===== config.mk =====
export PLATFORM = asap7
export DESIGN_NAME = clk_div_multi
export DESIGN_NICKNAME = d
export VERILOG_FILES = /design/src/rtl/clk_div_multi_pkg.sv /design/src/rtl/clk_div_multi_chan.sv /design/src/rtl/clk_div_multi.sv
export SDC_FILE = /design/constraint.sdc
export NUM_CORES = 1
export LEC_CHECK = 0
export CAP_MARGIN = 10
export CORE_ASPECT_RATIO = 1.2
export CORE_UTILIZATION = 46
export CORNER = WC
export CTS_BUF_LIST = BUFx8_ASAP7_75t_R
export DETAILED_ROUTE_END_ITERATION = 8
export DONT_BUFFER_PORTS = 1
export PLACE_DENSITY = 0.68
export RECOVER_POWER = 50
export SLEW_MARGIN = 20
export SYNTH_ARGS = -nofsm -noshare
export SYNTH_HDL_FRONTEND = slang
export SYNTH_SLANG_ARGS = --single-unit

===== constraint.sdc =====
# times in ps, capacitances in fF
create_clock -name clk_20MHz -period 1160 [get_ports clk_20MHz]
set_clock_uncertainty 20 [all_clocks]
set_input_delay 232 -clock clk_20MHz [delete_from_list [all_inputs] [get_ports clk_20MHz]]
set_output_delay 232 -clock clk_20MHz [all_outputs]
set_load 1 [all_outputs]

===== src/rtl/clk_div_multi_pkg.sv =====
// Shared constants for the multi-channel clock-enable generator.
// Reset half-periods assume a 20 MHz system clock.
package clk_div_multi_pkg;

  localparam int CNT_W_DEF = 25;

  localparam int HP_20KHZ = 500;
  localparam int HP_1KHZ  = 10000;
  localparam int HP_60HZ  = 166667;
  localparam int HP_1HZ   = 10000000;

  function automatic int ch_w(input int n);
    return (n <= 2) ? 1 : $clog2(n);
  endfunction

endpackage


===== src/rtl/clk_div_multi_chan.sv =====
// One divider channel: half-period counter, tick strobe, 50 % clk_out
// and a single-entry pending half-period applied at terminal count.
module clk_div_multi_chan
  import clk_div_multi_pkg::*;
#(
  parameter int               CNT_W   = CNT_W_DEF,
  parameter logic [CNT_W-1:0] HP_INIT = CNT_W'(HP_20KHZ)
) (
  input  logic             clk,
  input  logic             rst_n,
  input  logic             en,
  input  logic             sync,
  input  logic             ld_now,
  input  logic             ld_def,
  input  logic [CNT_W-1:0] ld_hp,
  output logic             tick,
  output logic             clk_out,
  output logic             pend
);

  logic [CNT_W-1:0] cnt_q, cnt_d;
  logic [CNT_W-1:0] hp_q, hp_d;
  logic [CNT_W-1:0] pend_hp_q, pend_hp_d;
  logic             clk_out_q, clk_out_d;
  logic             tick_q, tick_d;
  logic             pend_q, pend_d;
  logic             terminal;

  always_ff @(posedge clk) begin
    if (!rst_n) begin
      cnt_q     <= '0;
      hp_q      <= HP_INIT;
      pend_hp_q <= '0;
      clk_out_q <= 1'b0;
      tick_q    <= 1'b0;
      pend_q    <= 1'b0;
    end else begin
      cnt_q     <= cnt_d;
      hp_q      <= hp_d;
      pend_hp_q <= pend_hp_d;
      clk_out_q <= clk_out_d;
      tick_q    <= tick_d;
      pend_q    <= pend_d;
    end
  end

  always_comb begin
    cnt_d     = cnt_q;
    hp_d      = hp_q;
    pend_hp_d = pend_hp_q;
    clk_out_d = clk_out_q;
    tick_d    = 1'b0;
    pend_d    = pend_q;
    // hp == 0 is excluded here so hp - 1 never wraps into a live compare
    terminal  = (hp_q != '0) && (cnt_q == hp_q - CNT_W'(1));

    if (sync) begin
      cnt_d     = '0;
      clk_out_d = 1'b0;
      if (pend_q) begin
        hp_d   = pend_hp_q;
        pend_d = 1'b0;
      end
    end else if (hp_q == '0) begin
      cnt_d     = '0;
      clk_out_d = 1'b0;
      if (pend_q) begin
        hp_d   = pend_hp_q;
        pend_d = 1'b0;
      end
    end else if (en) begin
      if (terminal) begin
        cnt_d     = '0;
        tick_d    = 1'b1;
        clk_out_d = ~clk_out_q;
        if (pend_q) begin
          hp_d   = pend_hp_q;
          pend_d = 1'b0;
        end
      end else begin
        cnt_d = cnt_q + CNT_W'(1);
      end
    end

    // Config loads land after sync so an immediate load wins for this channel
    // and a deferred load issued alongside sync is kept pending.
    if (ld_now) begin
      hp_d      = ld_hp;
      cnt_d     = '0;
      clk_out_d = 1'b0;
      tick_d    = 1'b0;
      pend_d    = 1'b0;
    end
    if (ld_def) begin
      pend_d    = 1'b1;
      pend_hp_d = ld_hp;
    end
  end

  assign tick    = tick_q;
  assign clk_out = clk_out_q;
  assign pend    = pend_q;

endmodule


===== src/rtl/clk_div_multi.sv =====
// Multi-channel clock-enable generator: NUM_CH dividers off the 20 MHz clock
// with a valid/ready reprogramming port shared by all channels.
module clk_div_multi
  import clk_div_multi_pkg::*;
#(
  parameter int                      NUM_CH   = 4,
  parameter int                      CNT_W    = CNT_W_DEF,
  parameter logic [NUM_CH*CNT_W-1:0] DIV_INIT = {CNT_W'(HP_1HZ), CNT_W'(HP_60HZ),
                                                 CNT_W'(HP_1KHZ), CNT_W'(HP_20KHZ)},
  localparam int                     CH_W     = ch_w(NUM_CH)
) (
  input  logic              clk_20MHz,
  input  logic              rst_n,
  input  logic [NUM_CH-1:0] en,
  input  logic              sync,
  input  logic              cfg_valid,
  output logic              cfg_ready,
  input  logic [CH_W-1:0]   cfg_ch,
  input  logic [CNT_W-1:0]  cfg_hp,
  input  logic              cfg_now,
  output logic              cfg_err,
  output logic [NUM_CH-1:0] tick,
  output logic [NUM_CH-1:0] clk_out
);

  logic [NUM_CH-1:0] pend;
  logic [NUM_CH-1:0] ld_now;
  logic [NUM_CH-1:0] ld_def;
  logic              cfg_in_range;
  logic              cfg_fire;
  logic              cfg_err_q, cfg_err_d;

  always_comb begin
    cfg_in_range = (32'(cfg_ch) < 32'(NUM_CH));
    cfg_ready    = 1'b1;
    ld_now       = '0;
    ld_def       = '0;
    for (int i = 0; i < NUM_CH; i++) begin
      if (cfg_in_range && (cfg_ch == CH_W'(i))) begin
        cfg_ready = ~pend[i];
      end
    end
    cfg_fire = cfg_valid & cfg_ready;
    for (int i = 0; i < NUM_CH; i++) begin
      if (cfg_fire && cfg_in_range && (cfg_ch == CH_W'(i))) begin
        ld_now[i] = cfg_now;
        ld_def[i] = ~cfg_now;
      end
    end
    cfg_err_d = cfg_fire & ~cfg_in_range;
  end

  always_ff @(posedge clk_20MHz) begin
    if (!rst_n) begin
      cfg_err_q <= 1'b0;
    end else begin
      cfg_err_q <= cfg_err_d;
    end
  end

  assign cfg_err = cfg_err_q;

  for (genvar i = 0; i < NUM_CH; i++) begin : g_ch
    clk_div_multi_chan #(
      .CNT_W   (CNT_W),
      .HP_INIT (DIV_INIT[i*CNT_W +: CNT_W])
    ) u_chan (
      .clk     (clk_20MHz),
      .rst_n   (rst_n),
      .en      (en[i]),
      .sync    (sync),
      .ld_now  (ld_now[i]),
      .ld_def  (ld_def[i]),
      .ld_hp   (cfg_hp),
      .tick    (tick[i]),
      .clk_out (clk_out[i]),
      .pend    (pend[i])
    );
  end

endmodule


# Word-level counts from Yosys, hierarchy flattened
# Cells that the tools add are included.
# op_classes
reduce_logical	53
n_addsub	8
n_mux	68
n_eq_ne	7
n_bitwise	15
# ops
cell	n
$mux W25	28
$add A25 B1 Y25 const B	4
$eq A25 B25 Y1	4
$logic_not A25 Y1	4
$reduce_bool A25 Y1	4
$sub A25 B1 Y25 const B	4
$mux W1	40
$reduce_bool A5 Y1	8
$reduce_bool A4 Y1	8
$reduce_and A2 Y1	12
$reduce_or A5 Y1	4
$reduce_or A4 Y1	4
$not A1 Y1	14
$logic_and A1 B1 Y1	8
$eq A2 B2 Y1 const B	2
$eq A2 B1 Y1 const B	1
$logic_not A2 Y1	1
$and A1 B1 Y1	1
# totals
in_bits	36
output_inout_bits	10
reg_bits	312
wordCells	175

# Longest topological paths before layout
# Gate-level depths: netlist (run 1).
# logic_depth
depth_word	10
mapped_depth	12
ltp_nobuf	8

# Modules after synthesis
# Synthesis (run 1) repeated with hierarchy kept, for this count alone.
# unflattened
cells_unflattened	2185
hier_area_um2	275.518
# modules_own_cells
mod	seq_area_each_um2	instances	cells_per_inst	area_per_inst_um2
clk_div_multi_chan at g_ch[3].u_chan	22.745	1	584	71.952
clk_div_multi_chan at g_ch[2].u_chan	22.745	1	528	67.739
clk_div_multi_chan at g_ch[0].u_chan	22.745	1	527	66.966
clk_div_multi_chan at g_ch[1].u_chan	22.745	1	524	66.791
clk_div_multi	0.000	1	22	2.070

# Least setup slack after synthesis (run 1)
# No wires, ideal clock.
# synth_timing
path_type	input to register
start	input en[0]
end	register g_ch[0].u_chan.cnt_q[24]
stages	9
arrival_ps	753.7
required_time_ps	1112.4
path_buffers	1
setup_ps	27.6
slack_ps	358.7
cell_sequence	INVx1 -> OR5x1 -> BUFx3 -> OR5x1 -> OR5x1 -> OR5x1 -> OR3x1 -> XOR2x2 -> AND2x4
# synth_lines
element	line	text
start, declared	clk_div_multi.sv:14	input logic [NUM_CH-1:0] en,
end signal, assigned	clk_div_multi_chan.sv:38	cnt_q <= cnt_d;
end, declared	clk_div_multi_chan.sv:21	logic [CNT_W-1:0] cnt_q, cnt_d;

# Worst setup path after layout (run 1)
# layout_timing
start	register g_ch[1].u_chan.hp_q[1]
end	register g_ch[1].u_chan.cnt_q[5]
# layout_between
elab_chain_len	4
word_cells_on_any_way	7
classes_between	add/sub (1); eq/ne (1); mux (1); reduce/logical (4)
# layout_lines
element	line	text
start, declared	clk_div_multi_chan.sv:22	logic [CNT_W-1:0] hp_q, hp_d;
start signal, assigned	clk_div_multi_chan.sv:39	hp_q <= hp_d;
$sub A25 B1 Y25	clk_div_multi_chan.sv:55	terminal = (hp_q != '0) && (cnt_q == hp_q - CNT_W'(1));
$eq A25 B25 Y1	clk_div_multi_chan.sv:55	
$logic_and A1 B1 Y1	clk_div_multi_chan.sv:55	
$mux W25	clk_div_multi_chan.sv:72	if (terminal) begin
end signal, assigned	clk_div_multi_chan.sv:38	
end, declared	clk_div_multi_chan.sv:21	
# Parallel ways exist; a longest one is shown, timed or not.
# A chain may end at the register's enable or synchronous reset.

==> results of run 1 <==
power groups by stage:
stage,logic (mW),registers (mW),clock network (mW)
finish,0.0401,0.263,0.206
global route,0.0419,0.263,0.217
floorplan,0.0431,0.270,0
CTS,0.0399,0.263,0.209
detailed placement,0.0398,0.271,0
global placement,0.0388,0.271,0
Yosys cell counts (5+ instances only):
cell type | n | share of area [%]
AND2x2 | 84 | 2.6
AND3x1 | 134 | 4.2
AND4x1 | 90 | 3.3
AND5x1 | 33 | 1.4
AO211x2 | 14 | 1.2
AO21x1 | 117 | 3.7
AO221x1 | 18 | 0.94
AOI211x1 | 5 | 0.31
AOI21x1 | 19 | 0.79
BUFx2 | 243 | 6.3
BUFx3 | 11 | 0.34
DFFHQNx1 | 312 | 33
INVx1 | 99 | 1.5
NAND2x1 | 294 | 9.2
NAND3x1 | 7 | 0.40
NOR2x1 | 79 | 2.5
NOR3x1 | 9 | 0.52
OA211x2 | 242 | 10
OA21x2 | 54 | 2.0
OAI21x1 | 33 | 1.4
OR2x2 | 33 | 1.0
OR3x1 | 61 | 1.9
OR4x1 | 11 | 0.40
OR5x1 | 13 | 0.54
XNOR2x2 | 79 | 4.5
XOR2x2 | 89 | 5.1
state kept, by name, summed over array words and instances (netlist names):
register,cells
g_ch.u_chan.pend_hp_q,100
g_ch.u_chan.cnt_q,100
g_ch.u_chan.hp_q,100
g_ch.u_chan.tick,4
g_ch.u_chan.clk_out,4
g_ch.u_chan.pend,4
layer usage:
layer  vias to the layer above  share of wire (%)  global-route usage, %
M6                           0                  0                      0
M4                         112                7.3                   2.05
M5                           0                3.6                   2.30
M1                        7306                  -                      -
M7                           -                  0                      0
M3                         758                 49                   18.0
M2                       10300                 40                   21.1
layout make-up:
cell class              count  share of cell area, %
inverters                  99                   1.57
well taps                 198                   2.08
tie cells                   1                 0.0157
clock buffers              50                   3.15
flip-flops and latches    312                   32.8
repair buffers             25                  0.766
multi-input cells        1539                   59.4
clock inverters            17                  0.294
critical path, stage by stage, from the launching register on:
cell,delay [ps]
DFFHQNx1,105
AND5x1,116
AND4x1,76
AND5x1,76
XNOR2x2,60
OAI21x1,22
AND5x1,187
NOR3x1,77
BUFx2,85
OA211x2,88
placed cells by master (no fill, tap or decap), types with 18 or more instances in the layout:
| cell | synthesis | final |
|---|---|---|
| AND2x2 | 84 | 84 |
| AND3x1 | 134 | 134 |
| AND4x1 | 90 | 90 |
| AND5x1 | 33 | 37 |
| AO21x1 | 117 | 117 |
| AO221x1 | 18 | 18 |
| AOI21x1 | 19 | 19 |
| BUFx8 | 0 | 50 |
| DFFHQNx1 | 312 | 312 |
| INVx1 | 99 | 110 |
| NAND2x1 | 294 | 294 |
| NOR2x1 | 79 | 79 |
| OA211x2 | 242 | 242 |
| OA21x2 | 54 | 54 |
| OAI21x1 | 33 | 33 |
| OR2x2 | 33 | 33 |
| OR3x1 | 61 | 61 |
| XNOR2x2 | 79 | 79 |
| XOR2x2 | 89 | 89 |
cells by family after synthesis:
kind of cell / Yosys count / share of synthesized area (%)
fa+ha+maj: 1 / 0.0469
other cells: 1 / 0.0156
simple gates: 853 / 28.4
compound gates: 517 / 21.1
buf+inv: 353 / 8.23
flops: 312 / 32.5
xor+xnor: 168 / 9.64
how the worst max path moves through the flow:
| stage | startpoint | endpoint | slack (ps) | depth (start not counted) |
|---|---|---|---|---|
| final | g_ch[1].u_chan.hp_q[1] | g_ch[1].u_chan.cnt_q[5] | 228 | 9 |
| after global routing | g_ch[1].u_chan.hp_q[1] | g_ch[1].u_chan.cnt_q[5] | 190 | 9 |
| after detailed placement | g_ch[0].u_chan.hp_q[5] | g_ch[0].u_chan.hp_q[14] | 271 | 8 |
| after floorplan | en[0] | g_ch[0].u_chan.cnt_q[24] | 359 | 9 |
| after global placement | g_ch[0].u_chan.hp_q[5] | g_ch[0].u_chan.hp_q[0] | 288 | 8 |
| after CTS | g_ch[0].u_chan.hp_q[5] | g_ch[0].u_chan.hp_q[19] | 274 | 8 |
through the flow:
step / area, um^2 / utilization, % / std cells
global route: 278 / 46.3 / 2241
CTS: 279 / 46.4 / 2241
floorplan: 280 / - / 2205
global placement: 268 / 44.7 / 2168
detailed placement: 269 / 44.8 / 2174
finish: 278 / 46.3 / 2241
==> results.py, run 1 <==
metrics = {
    "status": {
        "status": "finished with violations",
        "violations": "slew limit",
    },
    "clock_tree": {
        "post_cts_resized": 0,
        "cts_buffers": 39,
        "clk_pin_slew_ps": 22,
        "cts_max_level": 2,
        "insertion_delay_ps": 119,
        "ctsHoldBuffers": 0,
        "cts_setup_buffers": 0,
        "clk_path_buf_depth": 3,
        "cts-root-buf": "BUFx8",
        "tritoncts_num_sinks": 312,
        "cts_tree": "built",
    },
    "place": {
        "dp.final_hpwl_um": 3680,
        "io_buffers": 0,
        "place_congestion": 0.558,
        "dp_slack_ps": 271,
    },
    "floorplan": {
        "io_pins": 46,
        "core_um2": 600,
        "die_y_um": 29.0,
        "initial_core_util_pct": 46.6,
        "die_w_um": 24.5,
        "num_rows": 99,
        "die_area_um2": 711,
    },
    "global_routing": {
        "grt_pass1_wl_um": 8390,
        "grt_pass1_vias": 16500,
        "grt_max_degree": 199,
        "grt-ovfl-total": 0,
        "grt_usage_pct": 8.92,
    },
    "power": {
        "peakVddDrop_mv": 0.990,
        "p_clk_share_pct": 40.5,
        "pwr-share-seq_pct": 51.6,
        "switching_share_pct": 22.2,
        "powerDensity_nw_per_um2": 1830,
        "p_total_mw": 0.509,
        "p_leak_nw": 3890,
        "switching_power_mw": 0.113,
        "comb_power_share_pct": 7.9,
        "intPower_mw": 0.392,
    },
    "finish": {
        "nNetsFinal": 2053,
        "nFillCells": 2869,
        "area_growth_pct": -0.667,
        "diodes": 0,
        "multi_input_area_um2": 165,
        "seq_area_um2": 91.0,
        "drive_gt1_share_pct": 33.5,
    },
    "hold_path": {
        "holdPathEnd": "g_ch[1].u_chan.cnt_q[6]",
        "hold_start": "g_ch[1].u_chan.cnt_q[6]",
        "hp-class": "reg2reg",
        "hold_depth": 2,
    },
    "critical_path": {
        "critPathMaxFanout": 28,
        "worstPathArrival_ps": 1024,
        "worstSetupStartpointType": "register",
        "regToRegSetupSlack_ps": 228,
        "required_ps": 1253,
        "timing.rr.end": "g_ch[1].u_chan.cnt_q[5]",
        "reg2reg_depth": 9,
        "reg2reg_from": "g_ch[1].u_chan.hp_q[1]",
        "crit_type": "reg2reg",
        "endpoint_kind": "register",
    },
    "synth": {
        "ys.flop_type": "DFFHQNx1",
        "yosys_warnings": 1,
        "yosys.cell_types.count": 38,
        "async_flop_share_pct": 0,
        "syn_inst": 2205,
        "postSynthNetCount": 2241,
        "avgSynthCellArea_um2": 0.127,
        "synth-seq-area-share_pct": 32.5,
        "synth_area_um2": 280,
        "synth-seq-cells": 312,
    },
    "route": {
        "m3RoutedLength_um": 2620,
        "drt_pass1_iterations": 4,
        "dr_wl_m4_um": 394,
        "vias": 18500,
        "antenna_left": 0,
        "wirelength_m2_um": 2170,
        "avgRoutedWirePerCell_um": 2.40,
        "drt_iter0_markers": 480,
        "drcViolationCount": 0,
        "vias_per_cell": 8.26,
        "drt_wl_total_um": 5380,
    },
    "sta": {
        "fmax_mhz": 1070,
        "finalCritPeriodShare_pct": 80.3,
        "min_period_ps": 932,
        "relSlewSlack_pct": -6.28,
        "worstMarginPinSlew_ps": 340,
        "fin_ws_ps": 228,
        "setup_viol": 0,
        "final_max_slew_viol_count": 156,
        "setup_tns_ps": 0,
        "rsz0062_at_grt": "no",
        "final_hold_viol_count": 0,
        "timing.hold.ws_ps": 87.2,
    },
    "flow_run": {
        "drv_cap": 0,
    },
}
No activity file was read; power rests on OpenSTA's default activity.
==> run 2, diff against run 1 <==
PLACE_DENSITY = 0.71   (was 0.68)
clock period = 852 ps   (was 1160 ps; I/O delays follow)
==> run 2 against run 1 <==
Net effect:
- first-iteration DRC count is 22% higher
- largest power group unchanged
- critical endpoint is now g_ch[2].u_chan.cnt_q[24]
- die area unchanged
- critical path type unchanged
- the flow still finishes with violations (slew limit)
- worst setup slack worse by 190 ps
- flip-flop and latch count unchanged
- routed wire length decreased by 1.0%
- highest routed layer unchanged
- non-clock buffer count rose by 10
==> results.py, run 2 (synthesis gave the netlist of run 1 again) <==
metrics = {
    "critical_path": {
        "reg2reg_depth": 10,
        "cp_top_family": "simple AND/OR/NAND/NOR gates",
        "critPathBufInv": 2,
        "crit_slowest_cell": "AND5x1",
        "cpMostUsedCell": "AND4x1",
        "regToRegSetupSlack_ps": 34,
        "crit_type": "reg2reg",
        "endpoint_kind": "register",
        "worstPathArrival_ps": 913,
        "required_ps": 947,
        "critPathMaxFanout": 13,
        "path_cells": "AND4x1, AND5x2, AND4x1, XNOR2x2, AND4x1, AND5x1, NOR3x1, BUFx6f, BUFx4f, AND2x2",
        "worstSetupStartpointType": "register",
        "max_stage_delay_ps": 123,
        "worstSetupPathDepth": 10,
    },
    "hold_path": {
        "hold_depth": 1,
        "hp-class": "in2reg",
    },
    "route": {
        "vias_per_cell": 8.26,
        "vias": 18600,
        "drt_pass1_iterations": 5,
        "drcViolationCount": 0,
        "avgRoutedWirePerCell_um": 2.37,
        "antenna_left": 0,
        "drt_iter0_markers": 585,
        "drt_wl_total_um": 5330,
    },
    "global_routing": {
        "grt_pass1_vias": 16600,
        "grt_max_degree": 199,
        "grt_usage_pct": 8.89,
        "grt_pass1_wl_um": 8350,
        "grt-ovfl-total": 0,
    },
    "power": {
        "p_leak_nw": 3900,
        "peakVddDrop_mv": 0.887,
        "powerDensity_nw_per_um2": 2430,
    },
    "floorplan": {
        "num_rows": 99,
        "io_pins": 46,
        "die_area_um2": 711,
        "initial_core_util_pct": 46.6,
        "die_w_um": 24.5,
        "core_um2": 600,
        "die_y_um": 29.0,
    },
    "sta": {
        "final_max_slew_viol_count": 156,
        "worstMarginPinSlew_ps": 333,
        "final_hold_viol_count": 0,
        "relSlewSlack_pct": -4.02,
        "min_period_ps": 818,
        "fmax_mhz": 1220,
        "rsz0062_at_grt": "no",
        "timing.hold.ws_ps": 47.7,
        "fin_ws_ps": 33.8,
        "finalCritPeriodShare_pct": 96.0,
        "setup_tns_ps": 0,
        "setup_viol": 0,
    },
    "finish": {
        "top_regs": "g_ch.u_chan.cnt_q: 100 flops, g_ch.u_chan.hp_q: 100 flops, g_ch.u_chan.pend_hp_q: 100 flops",
        "area_growth_pct": -0.516,
        "drive_gt1_share_pct": 33.5,
        "nNetsFinal": 2062,
        "layout_commonest_cell": "DFFHQNx1",
        "diodes": 0,
        "final_cell_mix": "312 x DFFHQNx1, 294 x NAND2x1, 242 x OA211x2, 134 x AND3x1, 117 x AO21x1",
    },
    "status": {
        "status": "finished with violations",
        "violations": "slew limit",
    },
    "flow_run": {
        "drv_cap": 0,
    },
    "clock_tree": {
        "cts_setup_buffers": 0,
        "ctsHoldBuffers": 0,
        "tritoncts_num_sinks": 312,
        "cts_tree": "built",
        "insertion_delay_ps": 121,
        "cts-root-buf": "BUFx8",
        "clk_path_buf_depth": 3,
        "post_cts_resized": 0,
        "cts_max_level": 2,
        "clk_pin_slew_ps": 23,
        "cts_buffers": 38,
    },
    "place": {
        "dp.final_hpwl_um": 3670,
        "dp_slack_ps": 50.1,
        "place_congestion": 0.563,
        "io_buffers": 0,
    },
}
==> run 2: changes by cell type in the layout (fill, tap and decap cells not counted), sizes merged <==
cell,change
BUF,+6
INV,-1
==> run 2: power breakdown <==
part | total, mW | internal, mW | switching (mW)
Sequential | 0.358 | 0.351 | 0.00631
Combinational | 0.0538 | 0.0259 | 0.0250
Clock | 0.264 | 0.145 | 0.118
==> run 2: metal layers <==
metal	up-vias	GRT usage, %	routed length, um
M4	100	2.26	404
M5	0	1.85	139
M3	821	18.2	2650
M7	-	0	0
M6	0	0	0
M1	7320	-	-
M2	10300	20.9	2130
==> run 2: stage by stage <==
| step | power, mW | cell area (um^2) | instances | utilization, % |
|---|---|---|---|---|
| 2_1_floorplan | 0.425 | 280 | 2205 | - |
| 3_3_place_gp | 0.421 | 269 | 2176 | 44.8 |
| 3_5_place_dp | 0.422 | 270 | 2182 | 44.9 |
| 4_1_cts | 0.678 | 278 | 2244 | 46.4 |
| 5_1_grt | 0.693 | 278 | 2246 | 46.3 |
| 6_report | 0.675 | 278 | 2246 | 46.3 |
==> run 2: worst register-to-register path: stages (launching register included) <==
cell	delay, ps
DFFHQNx1	104
AND4x1	104
AND5x2	95
AND4x1	56
XNOR2x2	40
AND4x1	45
AND5x1	123
NOR3x1	92
BUFx6f	56
BUFx4f	40
AND2x2	37
==> run 2: area by class of cell <==
| cell class | instances | area (um^2) |
|---|---|---|
| well taps | 198 | 5.77 |
| inverters | 99 | 4.37 |
| flip-flops and latches | 312 | 91.0 |
| fillers | 2828 | 322 |
| clock buffers | 46 | 8.05 |
| repair buffers | 35 | 3.02 |
| clock inverters | 16 | 0.700 |
| multi-input cells | 1539 | 165 |
| tie cells | 1 | 0.0437 |
==> run 2: worst paths after layout <==
kind / from / to
worst min register to register: g_ch[1].u_chan.pend / g_ch[1].u_chan.pend
worst max-delay path: g_ch[2].u_chan.hp_q[2] / g_ch[2].u_chan.cnt_q[24]
worst min-delay path: rst_n / g_ch[0].u_chan.tick
worst max register to register: g_ch[2].u_chan.hp_q[2] / g_ch[2].u_chan.cnt_q[24]
